==> src/rtl/spi_link_pkg.sv <==
// Shared definitions for the SPI link controller: message-type codes,
// the default long-payload opcode, TX state encoding and a length check.
package spi_link_pkg;

   // Message types understood by the SPI slave
   localparam logic [2:0] MSG_1B   = 3'd1;
   localparam logic [2:0] MSG_2B   = 3'd2;
   localparam logic [2:0] MSG_3B   = 3'd3;
   localparam logic [2:0] MSG_6B   = 3'd6;
   localparam logic [2:0] MSG_LONG = 3'd7;

   // Command opcode (cmd[15:12]) announcing a long payload
   localparam logic [3:0] LONG_OP_DEFAULT = 4'hA;

   // Transmit sequencer states
   typedef enum logic [1:0] {
      ST_IDLE      = 2'd0,
      ST_TRIG      = 2'd1,
      ST_WAIT_BUSY = 2'd2,
      ST_WAIT_DONE = 2'd3
   } tx_state_e;

   // A long frame may carry 1..8 bytes
   function automatic logic long_len_ok(input logic [3:0] len);
      return (len != 4'd0) && (len <= 4'd8);
   endfunction

endpackage

==> src/rtl/rr_arbiter.sv <==
// Round-robin arbiter: searches from last+1 upward (wrapping) and returns
// a one-hot grant for the first active request, or all-zero if none.
module rr_arbiter #(
   parameter int N_REQ = 4,
   parameter int IDX_W = $clog2(N_REQ)
) (
   input  logic [N_REQ-1:0] req,
   input  logic [IDX_W-1:0] last,
   output logic [N_REQ-1:0] grant
);

   logic             found_s;
   logic [IDX_W-1:0] pos_s;

   // Rotating priority search starting just after the previous winner
   always_comb begin
      grant   = '0;
      found_s = 1'b0;
      pos_s   = '0;
      for (int k = 1; k <= N_REQ; k++) begin
         pos_s = IDX_W'((int'(last) + k) % N_REQ);
         if (req[pos_s] && !found_s) begin
            grant[pos_s] = 1'b1;
            found_s      = 1'b1;
         end else begin
            found_s = found_s;
         end
      end
   end

endmodule

==> src/rtl/spi_link_ctrl.sv <==
// SPI link controller: arbitrates transmit requesters onto a single SPI
// slave (trigger / busy handshake with timeouts) and decodes received
// host commands, including the two-frame long-payload sequence.
module spi_link_ctrl
   import spi_link_pkg::*;
#(
   parameter int         N_REQ   = 4,
   parameter int         BUSY_TO = 16,
   parameter int         XFER_TO = 65535,
   parameter logic [3:0] LONG_OP = LONG_OP_DEFAULT
) (
   input  logic                  CLK,
   input  logic                  RST_N,
   input  logic [N_REQ-1:0]      req,
   input  logic [3*N_REQ-1:0]    req_type,
   input  logic [64*N_REQ-1:0]   req_data,
   output logic [N_REQ-1:0]      gnt,
   output logic [N_REQ-1:0]      done,
   output logic                  spi_send_trigger,
   output logic [2:0]            spi_msg_type,
   output logic [63:0]           spi_out_data,
   input  logic                  spi_busy,
   input  logic                  spi_received,
   input  logic [15:0]           spi_rx_short,
   input  logic [63:0]           spi_rx_long,
   output logic                  spi_long_coming,
   output logic [3:0]            spi_byte_count,
   output logic                  cmd_valid,
   output logic [15:0]           cmd_word,
   output logic                  long_valid,
   output logic [63:0]           long_word,
   output logic [1:0]            err
);

   localparam int IDX_W = $clog2(N_REQ);
   localparam int BT_W  = $clog2(BUSY_TO + 1);
   localparam int XT_W  = $clog2(XFER_TO + 1);

   tx_state_e         state_r;
   logic              ready_r;
   logic [N_REQ-1:0]  gnt_r;
   logic [N_REQ-1:0]  done_r;
   logic [IDX_W-1:0]  last_r;
   logic              trig_r;
   logic [2:0]        msg_type_r;
   logic [63:0]       out_data_r;
   logic [BT_W-1:0]   busy_tmr_r;
   logic [XT_W-1:0]   xfer_tmr_r;
   logic              err_to_r;
   logic              err_len_r;
   logic              long_pend_r;
   logic [3:0]        byte_cnt_r;
   logic              cmd_valid_r;
   logic [15:0]       cmd_word_r;
   logic              long_valid_r;
   logic [63:0]       long_word_r;

   logic [N_REQ-1:0]  arb_gnt_s;
   logic [IDX_W-1:0]  win_idx_s;
   logic [2:0]        win_type_s;
   logic [63:0]       win_data_s;
   logic              arb_go_s;

   rr_arbiter #(
      .N_REQ (N_REQ),
      .IDX_W (IDX_W)
   ) u_arb (
      .req   (req),
      .last  (last_r),
      .grant (arb_gnt_s)
   );

   // Select the winner's index, type and payload from the one-hot grant
   always_comb begin
      win_idx_s  = '0;
      win_type_s = 3'd0;
      win_data_s = 64'd0;
      for (int i = 0; i < N_REQ; i++) begin
         win_idx_s  = win_idx_s  | (arb_gnt_s[i] ? IDX_W'(i)        : '0);
         win_type_s = win_type_s | (arb_gnt_s[i] ? req_type[i*3 +: 3]  : 3'd0);
         win_data_s = win_data_s | (arb_gnt_s[i] ? req_data[i*64 +: 64] : 64'd0);
      end
   end

   // A new grant needs a settled reset, an idle slave and no long frame pending
   always_comb begin
      arb_go_s = 1'b0;
      if (ready_r && !spi_busy && !long_pend_r && (|req)) begin
         arb_go_s = 1'b1;
      end else begin
         arb_go_s = 1'b0;
      end
   end

   // Transmit sequencer: grant, trigger, wait for busy, wait for completion
   always_ff @(posedge CLK or negedge RST_N) begin
      if (!RST_N) begin
         state_r    <= ST_IDLE;
         ready_r    <= 1'b0;
         gnt_r      <= '0;
         done_r     <= '0;
         last_r     <= IDX_W'(N_REQ - 1);
         trig_r     <= 1'b0;
         msg_type_r <= 3'd0;
         out_data_r <= 64'd0;
         busy_tmr_r <= '0;
         xfer_tmr_r <= '0;
         err_to_r   <= 1'b0;
      end else begin
         ready_r <= 1'b1;
         done_r  <= '0;
         trig_r  <= 1'b0;
         case (state_r)
            ST_IDLE: begin
               busy_tmr_r <= '0;
               xfer_tmr_r <= '0;
               if (arb_go_s) begin
                  gnt_r      <= arb_gnt_s;
                  last_r     <= win_idx_s;
                  msg_type_r <= win_type_s;
                  out_data_r <= win_data_s;
                  trig_r     <= 1'b1;
                  state_r    <= ST_TRIG;
               end else begin
                  state_r <= ST_IDLE;
               end
            end
            ST_TRIG: begin
               state_r <= ST_WAIT_BUSY;
            end
            ST_WAIT_BUSY: begin
               if (spi_busy) begin
                  busy_tmr_r <= '0;
                  state_r    <= ST_WAIT_DONE;
               end else if (busy_tmr_r == BT_W'(BUSY_TO - 1)) begin
                  err_to_r <= 1'b1;
                  gnt_r    <= '0;
                  state_r  <= ST_IDLE;
               end else begin
                  busy_tmr_r <= busy_tmr_r + BT_W'(1);
               end
            end
            ST_WAIT_DONE: begin
               if (!spi_busy) begin
                  done_r  <= gnt_r;
                  gnt_r   <= '0;
                  state_r <= ST_IDLE;
               end else if (xfer_tmr_r == XT_W'(XFER_TO - 1)) begin
                  err_to_r <= 1'b1;
                  gnt_r    <= '0;
                  state_r  <= ST_IDLE;
               end else begin
                  xfer_tmr_r <= xfer_tmr_r + XT_W'(1);
               end
            end
            default: begin
               gnt_r   <= '0;
               state_r <= ST_IDLE;
            end
         endcase
      end
   end

   // Receive decoder: short commands, long-frame announce and long payload
   always_ff @(posedge CLK or negedge RST_N) begin
      if (!RST_N) begin
         cmd_valid_r  <= 1'b0;
         cmd_word_r   <= 16'd0;
         long_valid_r <= 1'b0;
         long_word_r  <= 64'd0;
         long_pend_r  <= 1'b0;
         byte_cnt_r   <= 4'd0;
         err_len_r    <= 1'b0;
      end else begin
         cmd_valid_r  <= 1'b0;
         long_valid_r <= 1'b0;
         if (spi_received) begin
            if (long_pend_r) begin
               long_valid_r <= 1'b1;
               long_word_r  <= spi_rx_long;
               long_pend_r  <= 1'b0;
            end else begin
               cmd_valid_r <= 1'b1;
               cmd_word_r  <= spi_rx_short;
               long_word_r <= {48'd0, spi_rx_short};
               if (spi_rx_short[15:12] == LONG_OP) begin
                  if (long_len_ok(spi_rx_short[3:0])) begin
                     long_pend_r <= 1'b1;
                     byte_cnt_r  <= spi_rx_short[3:0];
                  end else begin
                     err_len_r <= 1'b1;
                  end
               end else begin
                  long_pend_r <= 1'b0;
               end
            end
         end else begin
            long_pend_r <= long_pend_r;
         end
      end
   end

   assign gnt              = gnt_r;
   assign done             = done_r;
   assign spi_send_trigger = trig_r;
   assign spi_msg_type     = msg_type_r;
   assign spi_out_data     = out_data_r;
   assign spi_long_coming  = long_pend_r;
   assign spi_byte_count   = byte_cnt_r;
   assign cmd_valid        = cmd_valid_r;
   assign cmd_word         = cmd_word_r;
   assign long_valid       = long_valid_r;
   assign long_word        = long_word_r;
   assign err              = {err_len_r, err_to_r};

endmodule

==> config.mk <==
export PLATFORM = asap7
export DESIGN_NAME = spi_link_ctrl
export DESIGN_NICKNAME = d
export VERILOG_FILES = /design/src/rtl/spi_link_pkg.sv /design/src/rtl/rr_arbiter.sv /design/src/rtl/spi_link_ctrl.sv
export SDC_FILE = /design/constraint.sdc
export NUM_CORES = 1
export LEC_CHECK = 0
export BUFFER_PORTS_ARGS = -buffer_cell BUFx2_ASAP7_75t_R
export CORE_ASPECT_RATIO = 1.75
export CORE_MARGIN = 3
export CORE_UTILIZATION = 25
export CORNER = WC
export DETAILED_ROUTE_END_ITERATION = 12
export HOLD_SLACK_MARGIN = 6.0
export PLACE_DENSITY = 0.6
export SLEW_MARGIN = 5
export SYNTH_ARGS = -nofsm -noshare
export SYNTH_HDL_FRONTEND = slang
export SYNTH_HIERARCHICAL = 1
export SYNTH_MINIMUM_KEEP_SIZE = 0
export SYNTH_SLANG_ARGS = --single-unit
==> constraint.sdc <==
# times in ps, capacitances in fF
create_clock -name CLK -period 1070 [get_ports CLK]
set_input_delay 160.5 -clock CLK [delete_from_list [all_inputs] [get_ports CLK]]
set_output_delay 160.5 -clock CLK [all_outputs]
set_load 1 [all_outputs]
== Word-level counts from Yosys, hierarchy flattened ==
Cells that the tools add are included.
Word-level totals
  input bits: 356
  memories kept: 0
  bits in writable memories: 0
  memory bits (read-only): 0
  output and inout bits: 165
  flip-flop bits (word level): 191
  word-level logic and storage cells: 163
  bits in latches: 0
Operators by class
  divide/modulo/power cells: 0
  $add $sub $neg: 6
  eq/ne operators: 15
  muxes and demuxes: 70
  multiply operators: 0
  shifts and indexed selects: 0
  reduce and logical (&&, ||, !) cells: 32
  bitwise gates (word level): 13
  magnitude comparators: 9
Operators with widths (count)
  64-bit two-way mux: 5
  64-bit OR: 3
  4-bit two-way mux: 11
  16-bit two-way mux: 2
  16-bit one-hot mux with 2 select lines: 1
  1-bit two-way mux: 27
  16-bit by 1-bit adder with 16-bit output, second input constant: 1
  16-bit == test, second input constant: 1
  2-bit by 3-bit less-than comparator with 1-bit output, second input constant: 4
  2-bit two-way mux: 6
  3-bit two-way mux: 4
  2-bit inequality test, second input constant: 6
  4-bit OR: 3
  4-bit one-hot mux with 3 select lines: 1
  1-bit logical AND: 11
  5-bit two-way mux: 2
  5-bit one-hot mux with 2 select lines: 1
  5-bit AND reduction: 2
  3-bit inequality test, second input constant: 3
  3-bit OR: 3
  1-bit binary-select mux with 2-bit select: 4
  1-bit demux with 2-bit select: 4
  2-bit by 1-bit greater-or-equal comparator with 1-bit output, second input constant: 4
  2-bit one-hot mux with 4 select lines: 1
  other kinds (21): 35

== Logic depth before layout (Yosys ltp) ==
Gate-level depths: netlist of run 1.
  depth in word-level cells: 17
  depth in mapped cells: 11

== Modules after synthesis ==
The synthesis of run 1 kept the hierarchy.
Modules (own cells, without submodules)
  spi_link_ctrl: cells each 1064, area an instance 148.672 µm², instances 1, seq. area each 72.404 µm²
  rr_arbiter: cells each 24, area an instance 2.333 µm², instances 1, seq. area each 0.000 µm²

== Worst setup path before layout of run 1 ==
Ideal clock, no wire load.
  path type: input-to-reg
  start point: in req[3]
  end point: reg out_data_r[11], in the netlist spi_out_data[11]
  cell stages on the path: 9
  path slack: 588.8 ps
  path buffers: 3
  setup time: 11.9 ps
  arrival: 469.3 ps
  data required time: 1058.1 ps
  path through: OR2x2 -> NAND2x1 -> OA211x2 -> BUFx6f -> BUFx2 -> BUFx2 -> AO22x1 -> OR3x1 -> OA21x2
Between the ends
  cells in the longest elaborated chain, start to end: 16
  elaborated cells between the ends (all ways): 35
Ends and longest elaborated chain
  start: declaration: RTL line spi_link_ctrl.sv:14  | input logic [N_REQ-1:0] req,
  1-bit binary-select mux with 2-bit select: RTL line rr_arbiter.sv:22  | if (req[pos_s] && !found_s) begin
  1-bit two-way mux (implied by the code): RTL line rr_arbiter.sv:22
  1-bit two-way mux: RTL line rr_arbiter.sv:22
  1-bit logical NOT: RTL line rr_arbiter.sv:22
  1-bit logical AND: RTL line rr_arbiter.sv:22
  1-bit two-way mux: RTL line rr_arbiter.sv:22
  1-bit logical NOT: RTL line rr_arbiter.sv:22
  1-bit logical AND: RTL line rr_arbiter.sv:22
  1-bit two-way mux: RTL line rr_arbiter.sv:22
  1-bit logical NOT: RTL line rr_arbiter.sv:22
  1-bit logical AND: RTL line rr_arbiter.sv:22
  4-bit two-way mux (*): RTL line rr_arbiter.sv:22
  via arb_gnt_s[0]: RTL line spi_link_ctrl.sv:58  | logic [N_REQ-1:0] arb_gnt_s;
  64-bit two-way mux (*): RTL line spi_link_ctrl.sv:81  | win_data_s = win_data_s | (arb_gnt_s[i] ? req_data[i*64 +: 64] : 64'd0);
  64-bit OR (*) (3 in series): RTL line spi_link_ctrl.sv:81
  end signal: assignment: RTL line spi_link_ctrl.sv:121  | out_data_r <= win_data_s;
  end: declaration: RTL line spi_link_ctrl.sv:46  | logic [63:0] out_data_r;
Mark *: on every way through the listed nets, which the timed path passes. The rest lies on a longest branch. The select of a mux whose other input is x is not followed.
A chain may end at the register's enable or synchronous reset.

== Worst setup path after layout of run 1 ==
  start point: reg long_pend_r, in the netlist spi_long_coming
  end point: out spi_long_coming
RTL lines
  start: declaration: RTL line spi_link_ctrl.sv:51  | logic long_pend_r;
  start signal: assignment: RTL line spi_link_ctrl.sv:198  | long_pend_r <= long_pend_r;
  end: declaration: RTL line spi_link_ctrl.sv:26  | output logic spi_long_coming,
No word-level cell between the ends.

==> results of run 1 <==
==> cell usage after synthesis (2+ instances only) <==
cell type	number
NOR2x1	14
INVx2	3
BUFx2	74
OA21x2	80
AND3x1	73
OR5x1	3
OR4x1	9
AO32x1	7
AOI22x1	2
BUFx3	9
BUFx6f	4
AND5x1	4
AOI21x1	25
NAND2x1	27
OAI21x1	11
DFFASRHQNx1	191
AND2x2	7
OR4x2	2
OA211x2	20
OR3x1	82
AOI211x1	2
AO21x1	84
INVx1	203
AO22x1	136
OR2x2	5
==> logic make-up after synthesis <==
family | count (synthesis) | share of synthesized area [%]
buffers and inverters | 295 | 10.6
and+or+nand+nor | 230 | 13.7
other | 1 | 0.0290
AOI/OAI and AO/OA | 370 | 27.6
xor gates and xnor gates | 1 | 0.106
DFF | 191 | 47.9
==> worst register-to-register path: stages (launching register included) <==
cell,delay (ps)
DFFASRHQNx1,85
INVx1,70
AO21x1,47
AO32x2,95
BUFx2,145
AO22x1,104
OR3x1,27
OA21x2,33
==> final timing paths <==
path	endpoint
max	spi_long_coming
min	cmd_word[7]$_DFFE_PN0P_
max reg2reg	spi_out_data[21]$_DFFE_PN0P_
min reg2reg	done[2]$_DFF_PN0_
max in group asynchronous	spi_out_data[10]$_DFFE_PN0P_
min in group CLK	long_word[63]$_DFFE_PN0P_
==> cell usage in the layout (no fill, tap or decap), types with 20 or more instances in the layout <==
cell	netlist	routed
BUFx2	74	526
OR3x1	82	82
OA211x2	20	20
AO22x1	136	136
AO21x1	84	84
TIEHIx1	1	192
OA21x2	80	80
DFFASRHQNx1	191	191
AND3x1	73	73
NAND2x1	27	27
AOI21x1	25	25
INVx1	203	201
==> metrics by stage <==
step / area, um^2 / setup slack (ps) / hold slack [ps] / power, mW / util, %
3_5_place_dp: 199 / 386 / 81.9 / 0.475 / 33.4
6_report: 206 / 336 / 55.2 / 0.636 / 34.7
4_1_cts: 206 / 326 / 69.7 / 0.646 / 34.7
2_1_floorplan: 159 / 589 / 78.1 / 0.385 / -
5_1_grt: 206 / 305 / 56.5 / 0.665 / 34.7
3_3_place_gp: 199 / 394 / 81.4 / 0.473 / 33.4
==> power by group <==
part	leakage, nW	switching [mW]	internal, mW
combinational	1430	0.130	0.126
clock	148	0.0753	0.0941
sequential	428	0.0176	0.191
==> flip-flops by register name, indices dropped and copies added (netlist names), 4 cells and up <==
register and count:
long_word 64, spi_out_data 64, cmd_word 16, xfer_tmr_r 16, busy_tmr_r 5, done 4
gnt 4, spi_byte_count 4
==> routing by layer <==
layer  global-route usage [%]  up-vias  wire length [um]
M2                       13.2     7207              1910
M1                          -     4844                 -
M4                       7.62      213              1290
M3                       12.7     1083              2450
M5                       3.30        4               441
M6                          0        0                 0
M7                          0        -                 0
==> final cells by class <==
type | count | area, um^2
Timing Repair Buffer | 532 | 39.1
Inverter | 207 | 9.19
Tap cell | 238 | 6.94
Clock buffer | 19 | 5.55
Tie cell | 192 | 8.40
Clock inverter | 13 | 2.27
Sequential cell | 191 | 72.4
Fill cell | 2940 | 389
Multi-Input combinational cell | 601 | 62.6
==> summary.txt, run 1 <==
Worst setup path
  – Crit path launch: spi_long_coming$_DFFE_PN0P_
  – Crit path depth: 4
  – Slowest cell on crit path: BUFx2
  – Crit-path max cell delay: 143 ps
  – Worst r2r src: last_r[1]$_DFFE_PN1P_
  – Worst-path maximum fanout: 48
  – CP Data Arrival Time: 573 ps
  – Flop2flop setup slack: 431 ps
  – Kind of cell adding the most delay to the critical path: buffers and inverters
  – Kind of critical path: flip-flop to output pin
  – Cell repeated most along the worst path: BUFx2
  – Buf/Inv on CP: 4
  – Critical path cell sequence: BUFx3 > INVx2 > BUFx2 > BUFx2
  – R2r worst-path depth: 7
  – CP Capture Type: output pin
  – Critical Path RT: 910 ps
  – Worst setup SP type: flip-flop

Synth
  – Syn Inst Count: 1088
  – Synth unique cells: 36
  – Sequential area share after synthesis: 47.9%
  – YS warnings: 33
  – Syn Area/Cell: 0.139 um^2
  – Async S/R FF share, synth: 100%
  – Area leader, netlist: DFFASRHQNx1
  – Top post-synthesis cells by area: DFFASRHQNx1 48%, AO22x1 12%, INVx1 5.9%
  – Ys flop type: DFFASRHQNx1
  – Register bit count reported by yosys: 191
  – Synth top area share: 47.9%
  – Cell Area, Synth: 151 um^2

STA
  – Hold Fails Final Rpt: 0
  – Sum Neg Setup Slack: 0 ps
  – Slew Viols, Final: 0
  – Min cycle time layout: 734 ps
  – Slew headroom: 17.9%
  – RSZ-0062 raised after global routing: no
  – Final period utilization: 68.6%
  – Clock skew after layout: 10.1 ps
  – FMAX: 1360 MHz
  – Final setup fails: 0
  – Slew @ Worst Pin: 263 ps

CTS
  – Resize count post-CTS: 0
  – TritonCTS buffer count: 17
  – Clock transition at path regs: 24 ps
  – Root Driver: BUFx8
  – Setup bufs post-CTS: 0
  – Max clock buf depth: 2
  – CTS tree: built
  – Htree depth: 4
  – Worst skew pair latency: 117 ps
  – Clock sink count: 191
  – Post-CTS Hold Buffers: 0

Floorplan
  – Top-Level Pins: 521
  – Die area: 947 um^2
  – Die Wd: 24.6 um
  – Starting density of the core: 25.4%
  – # rows: 119
  – Die H: 38.5 um
  – CORE AREA: 595 um^2

Global routing
  – First-pass GRT wire length: 8330 um
  – Number of global-route vias before repair: 12100
  – Gr usage total: 7.35%
  – Largest net degree at the start of global routing: 87
  – Grt total ovfl: 0

Status
  – Status: finished, final reports clean

Cells and area
  – Final Net Count: 2098
  – Post-Layout Cell Count: 1993
  – Diodes inserted: 0
  – Share of cells above drive strength 1: 39.3%
  – Layout area overhead: 36.7%

Power and ir drop
  – Maximum vdd drop: 1.25 mV
  – Power Dens Cells: 3080 nW/um^2
  – Static leakage: 2000 nW

Routing
  – DRT iter0 DRCs: 254
  – Post-Route WL: 6090 um
  – Pre-Repair DR Iteration Count: 4
  – Avg Vias per Cell: 6.70
  – Detail Route Antenna Nets: 0
  – Total vias in the final route: 13400
  – Drt wl/cell: 3.06 um
  – Drc violations: 0

Worst hold path
  – Hold Crit Class: primary input to asynchronous set/reset pin

Placed design
  – Placer Congestion: 0.586
  – Number of I/O port buffers: 520
  – Inst Count DP: 1961
  – HPWL Detailed: 5020 um

Job
  – Max-cap violations: 0
(Power assumes the default switching activity.)
==> run 2, diff against run 1 <==
--- a/config.mk
+++ b/config.mk
@@ -12,7 +12,7 @@
 export CORNER = WC
 export DETAILED_ROUTE_END_ITERATION = 12
 export HOLD_SLACK_MARGIN = 6.0
-export PLACE_DENSITY = 0.6
+export PLACE_DENSITY = 0.61
 export SLEW_MARGIN = 5
 export SYNTH_ARGS = -nofsm -noshare
 export SYNTH_HDL_FRONTEND = slang
==> constraint.sdc (replaced) <==
# times in ps, capacitances in fF
create_clock -name CLK -period 670 [get_ports CLK]
set_input_delay 100.5 -clock CLK [delete_from_list [all_inputs] [get_ports CLK]]
set_output_delay 100.5 -clock CLK [all_outputs]
set_load 1 [all_outputs]
==> run 2 against run 1 <==
Net effect: flip-flop and latch count did not move; cell area rose by 0.65%; global-route usage barely moved; critical path depth rose by 4; combinational power rose by 61%; via count fell by 0.70%; critical endpoint is now spi_out_data[35]$_DFFE_PN0P_.
==> summary.txt, run 2 (synthesis gave the netlist of run 1 again) <==
Status
  – Status: finished, final reports clean

Worst setup path
  – Crit path launch: last_r[1]$_DFFE_PN1P_
  – R2r worst-path depth: 8
  – Worst-path maximum fanout: 62
  – CP Capture Type: flip-flop
  – Slowest cell on crit path: DFFASRHQNx1
  – Flop2flop setup slack: 123 ps
  – Kind of critical path: flip-flop to flip-flop
  – Worst setup SP type: flip-flop
  – Reg2reg end: spi_out_data[35]$_DFFE_PN0P_
  – Worst r2r src: last_r[1]$_DFFE_PN1P_
  – CP endpoint: spi_out_data[35]$_DFFE_PN0P_
  – CP Data Arrival Time: 628 ps
  – Critical Path RT: 751 ps
  – Critical path cell sequence: INVx1 > INVx3 > NAND2x1 > OA211x2 > BUFx5 > AO22x1 > OR3x1 > OA21x2
  – Crit-path max cell delay: 87 ps

STA
  – Final period utilization: 81.6%
  – Slew headroom: 23.1%
  – Final setup fails: 0
  – Sum Neg Setup Slack: 0 ps
  – Slew Viols, Final: 0
  – Clock skew after layout: 11.2 ps
  – Slew @ Worst Pin: 246 ps
  – Hold Fails Final Rpt: 0
  – Min setup slack post-route: 123 ps
  – RSZ-0062 raised after global routing: no
  – Min cycle time layout: 547 ps
  – FMAX: 1830 MHz

Cells and area
  – Diodes inserted: 0
  – Share of cells above drive strength 1: 39.7%
  – Most common cell after layout, fill and taps aside: BUFx2
  – Post-Layout Cell Count: 2004
  – Most frequent cells in the layout: 532 x BUFx2, 201 x INVx1, 192 x TIEHIx1
  – Multi-input gate area: 62.6 um^2
  – Register area: 72.4 um^2
  – Layout area overhead: 37.6%
  – Fillers: 2893
  – Fin util: 34.9%
  – Fin area: 208 um^2
  – Final Net Count: 2109

Global routing
  – First-pass GRT wire length: 8370 um
  – Number of global-route vias before repair: 12300
  – Largest net degree at the start of global routing: 78
  – Grt total ovfl: 0
  – Gr usage total: 7.34%

Placed design
  – Placer Congestion: 0.596
  – HPWL Detailed: 5060 um
  – Cell Area, Placed: 199 um^2
  – Place WS: 121 ps
  – Number of I/O port buffers: 520
  – Inst Count DP: 1971

Routing
  – Drc violations: 0
  – Pre-Repair DR Iteration Count: 4
  – Drt wl/cell: 3.01 um
  – Avg Vias per Cell: 6.62
  – DRT iter0 DRCs: 197
  – Total vias in the final route: 13300
  – Detail Route Antenna Nets: 0
  – Post-Route WL: 6030 um

CTS
  – Resize count post-CTS: 0
  – CTS tree: built
  – Clock sink count: 191
  – Root Driver: BUFx8
  – TritonCTS buffer count: 17
  – Worst skew pair latency: 118 ps
  – Clock transition at path regs: 25 ps
  – Htree depth: 4
  – Max clock buf depth: 2

Worst hold path
  – HP Start: spi_rx_long[63]
  – Worst Hold Depth: 2
  – Hold Crit Class: primary input to flip-flop

Floorplan
  – Die Wd: 24.6 um
  – Starting density of the core: 25.4%
  – CORE AREA: 595 um^2
  – Die area: 947 um^2
  – Top-Level Pins: 521
  – Die H: 38.5 um
  – # rows: 119

Power and ir drop
  – Static leakage: 2020 nW
  – Maximum vdd drop: 1.66 mV
  – Power Dens Cells: 4920 nW/um^2

Job
  – Max-cap violations: 0
-- run 2: cell types whose count changed in the layout (fill, tap and decap cells not counted), sizes merged --
cell	before	now
BUF	551	561
CKINVDC	4	5
-- run 2: final cells by class --
cell class              instances  share of cell area, %
clock inverters                14                   1.31
clock buffers                  18                   2.64
tie cells                     192                   4.04
multi-input cells             601                   30.1
inverters                     207                   4.42
repair buffers                543                   19.3
well taps                     238                   3.34
flip-flops and latches        191                   34.9
-- run 2: worst min path at each step --
stage,end,slack (ps)
2_1_floorplan,last_r[0]$_DFFE_PN1P_,58
3_3_place_gp,err_len_r$_DFFE_PN0P_,82
3_5_place_dp,long_word[8]$_DFFE_PN0P_,84
4_1_cts,long_word[63]$_DFFE_PN0P_,11
5_1_grt,long_word[63]$_DFFE_PN0P_,9
6_report,long_word[63]$_DFFE_PN0P_,14
-- run 2: critical path, delay by kind of cell (launching register included) --
kind            cells  cell delay (ps)
simple gates        2               57
compound gates      3              170
buf+inv             3              184
flops               1               87
-- run 2: per-layer routing --
layer  global-route usage [%]  part of all wire (%)  wire [um]
M2                       13.0                    31       1900
M3                       12.7                    40       2430
M4                       7.51                    21       1250
M5                       3.40                   7.5        452
M6                          0                     0          0
M7                          0                     0          0
-- run 2: power breakdown --
part           total [mW]  switching (mW)  internal [mW]
registers           0.330          0.0253          0.304
logic               0.416           0.211          0.204
clock network       0.277           0.126          0.151
-- run 2: what timing repair did --
action                    4_1_cts  5_1_grt
hold endpoints to repair       15        0
setup buffers                   0        0
hold buffers                    1        0
-- run 2: per-stage QoR --
step / hold slack (ps) / total power [mW]
floorplan: 57.7 / 0.614
global placement: 82.2 / 0.757
detailed placement: 83.7 / 0.759
CTS: 11.2 / 1.04
global route: 8.97 / 1.07
finish: 14.0 / 1.02
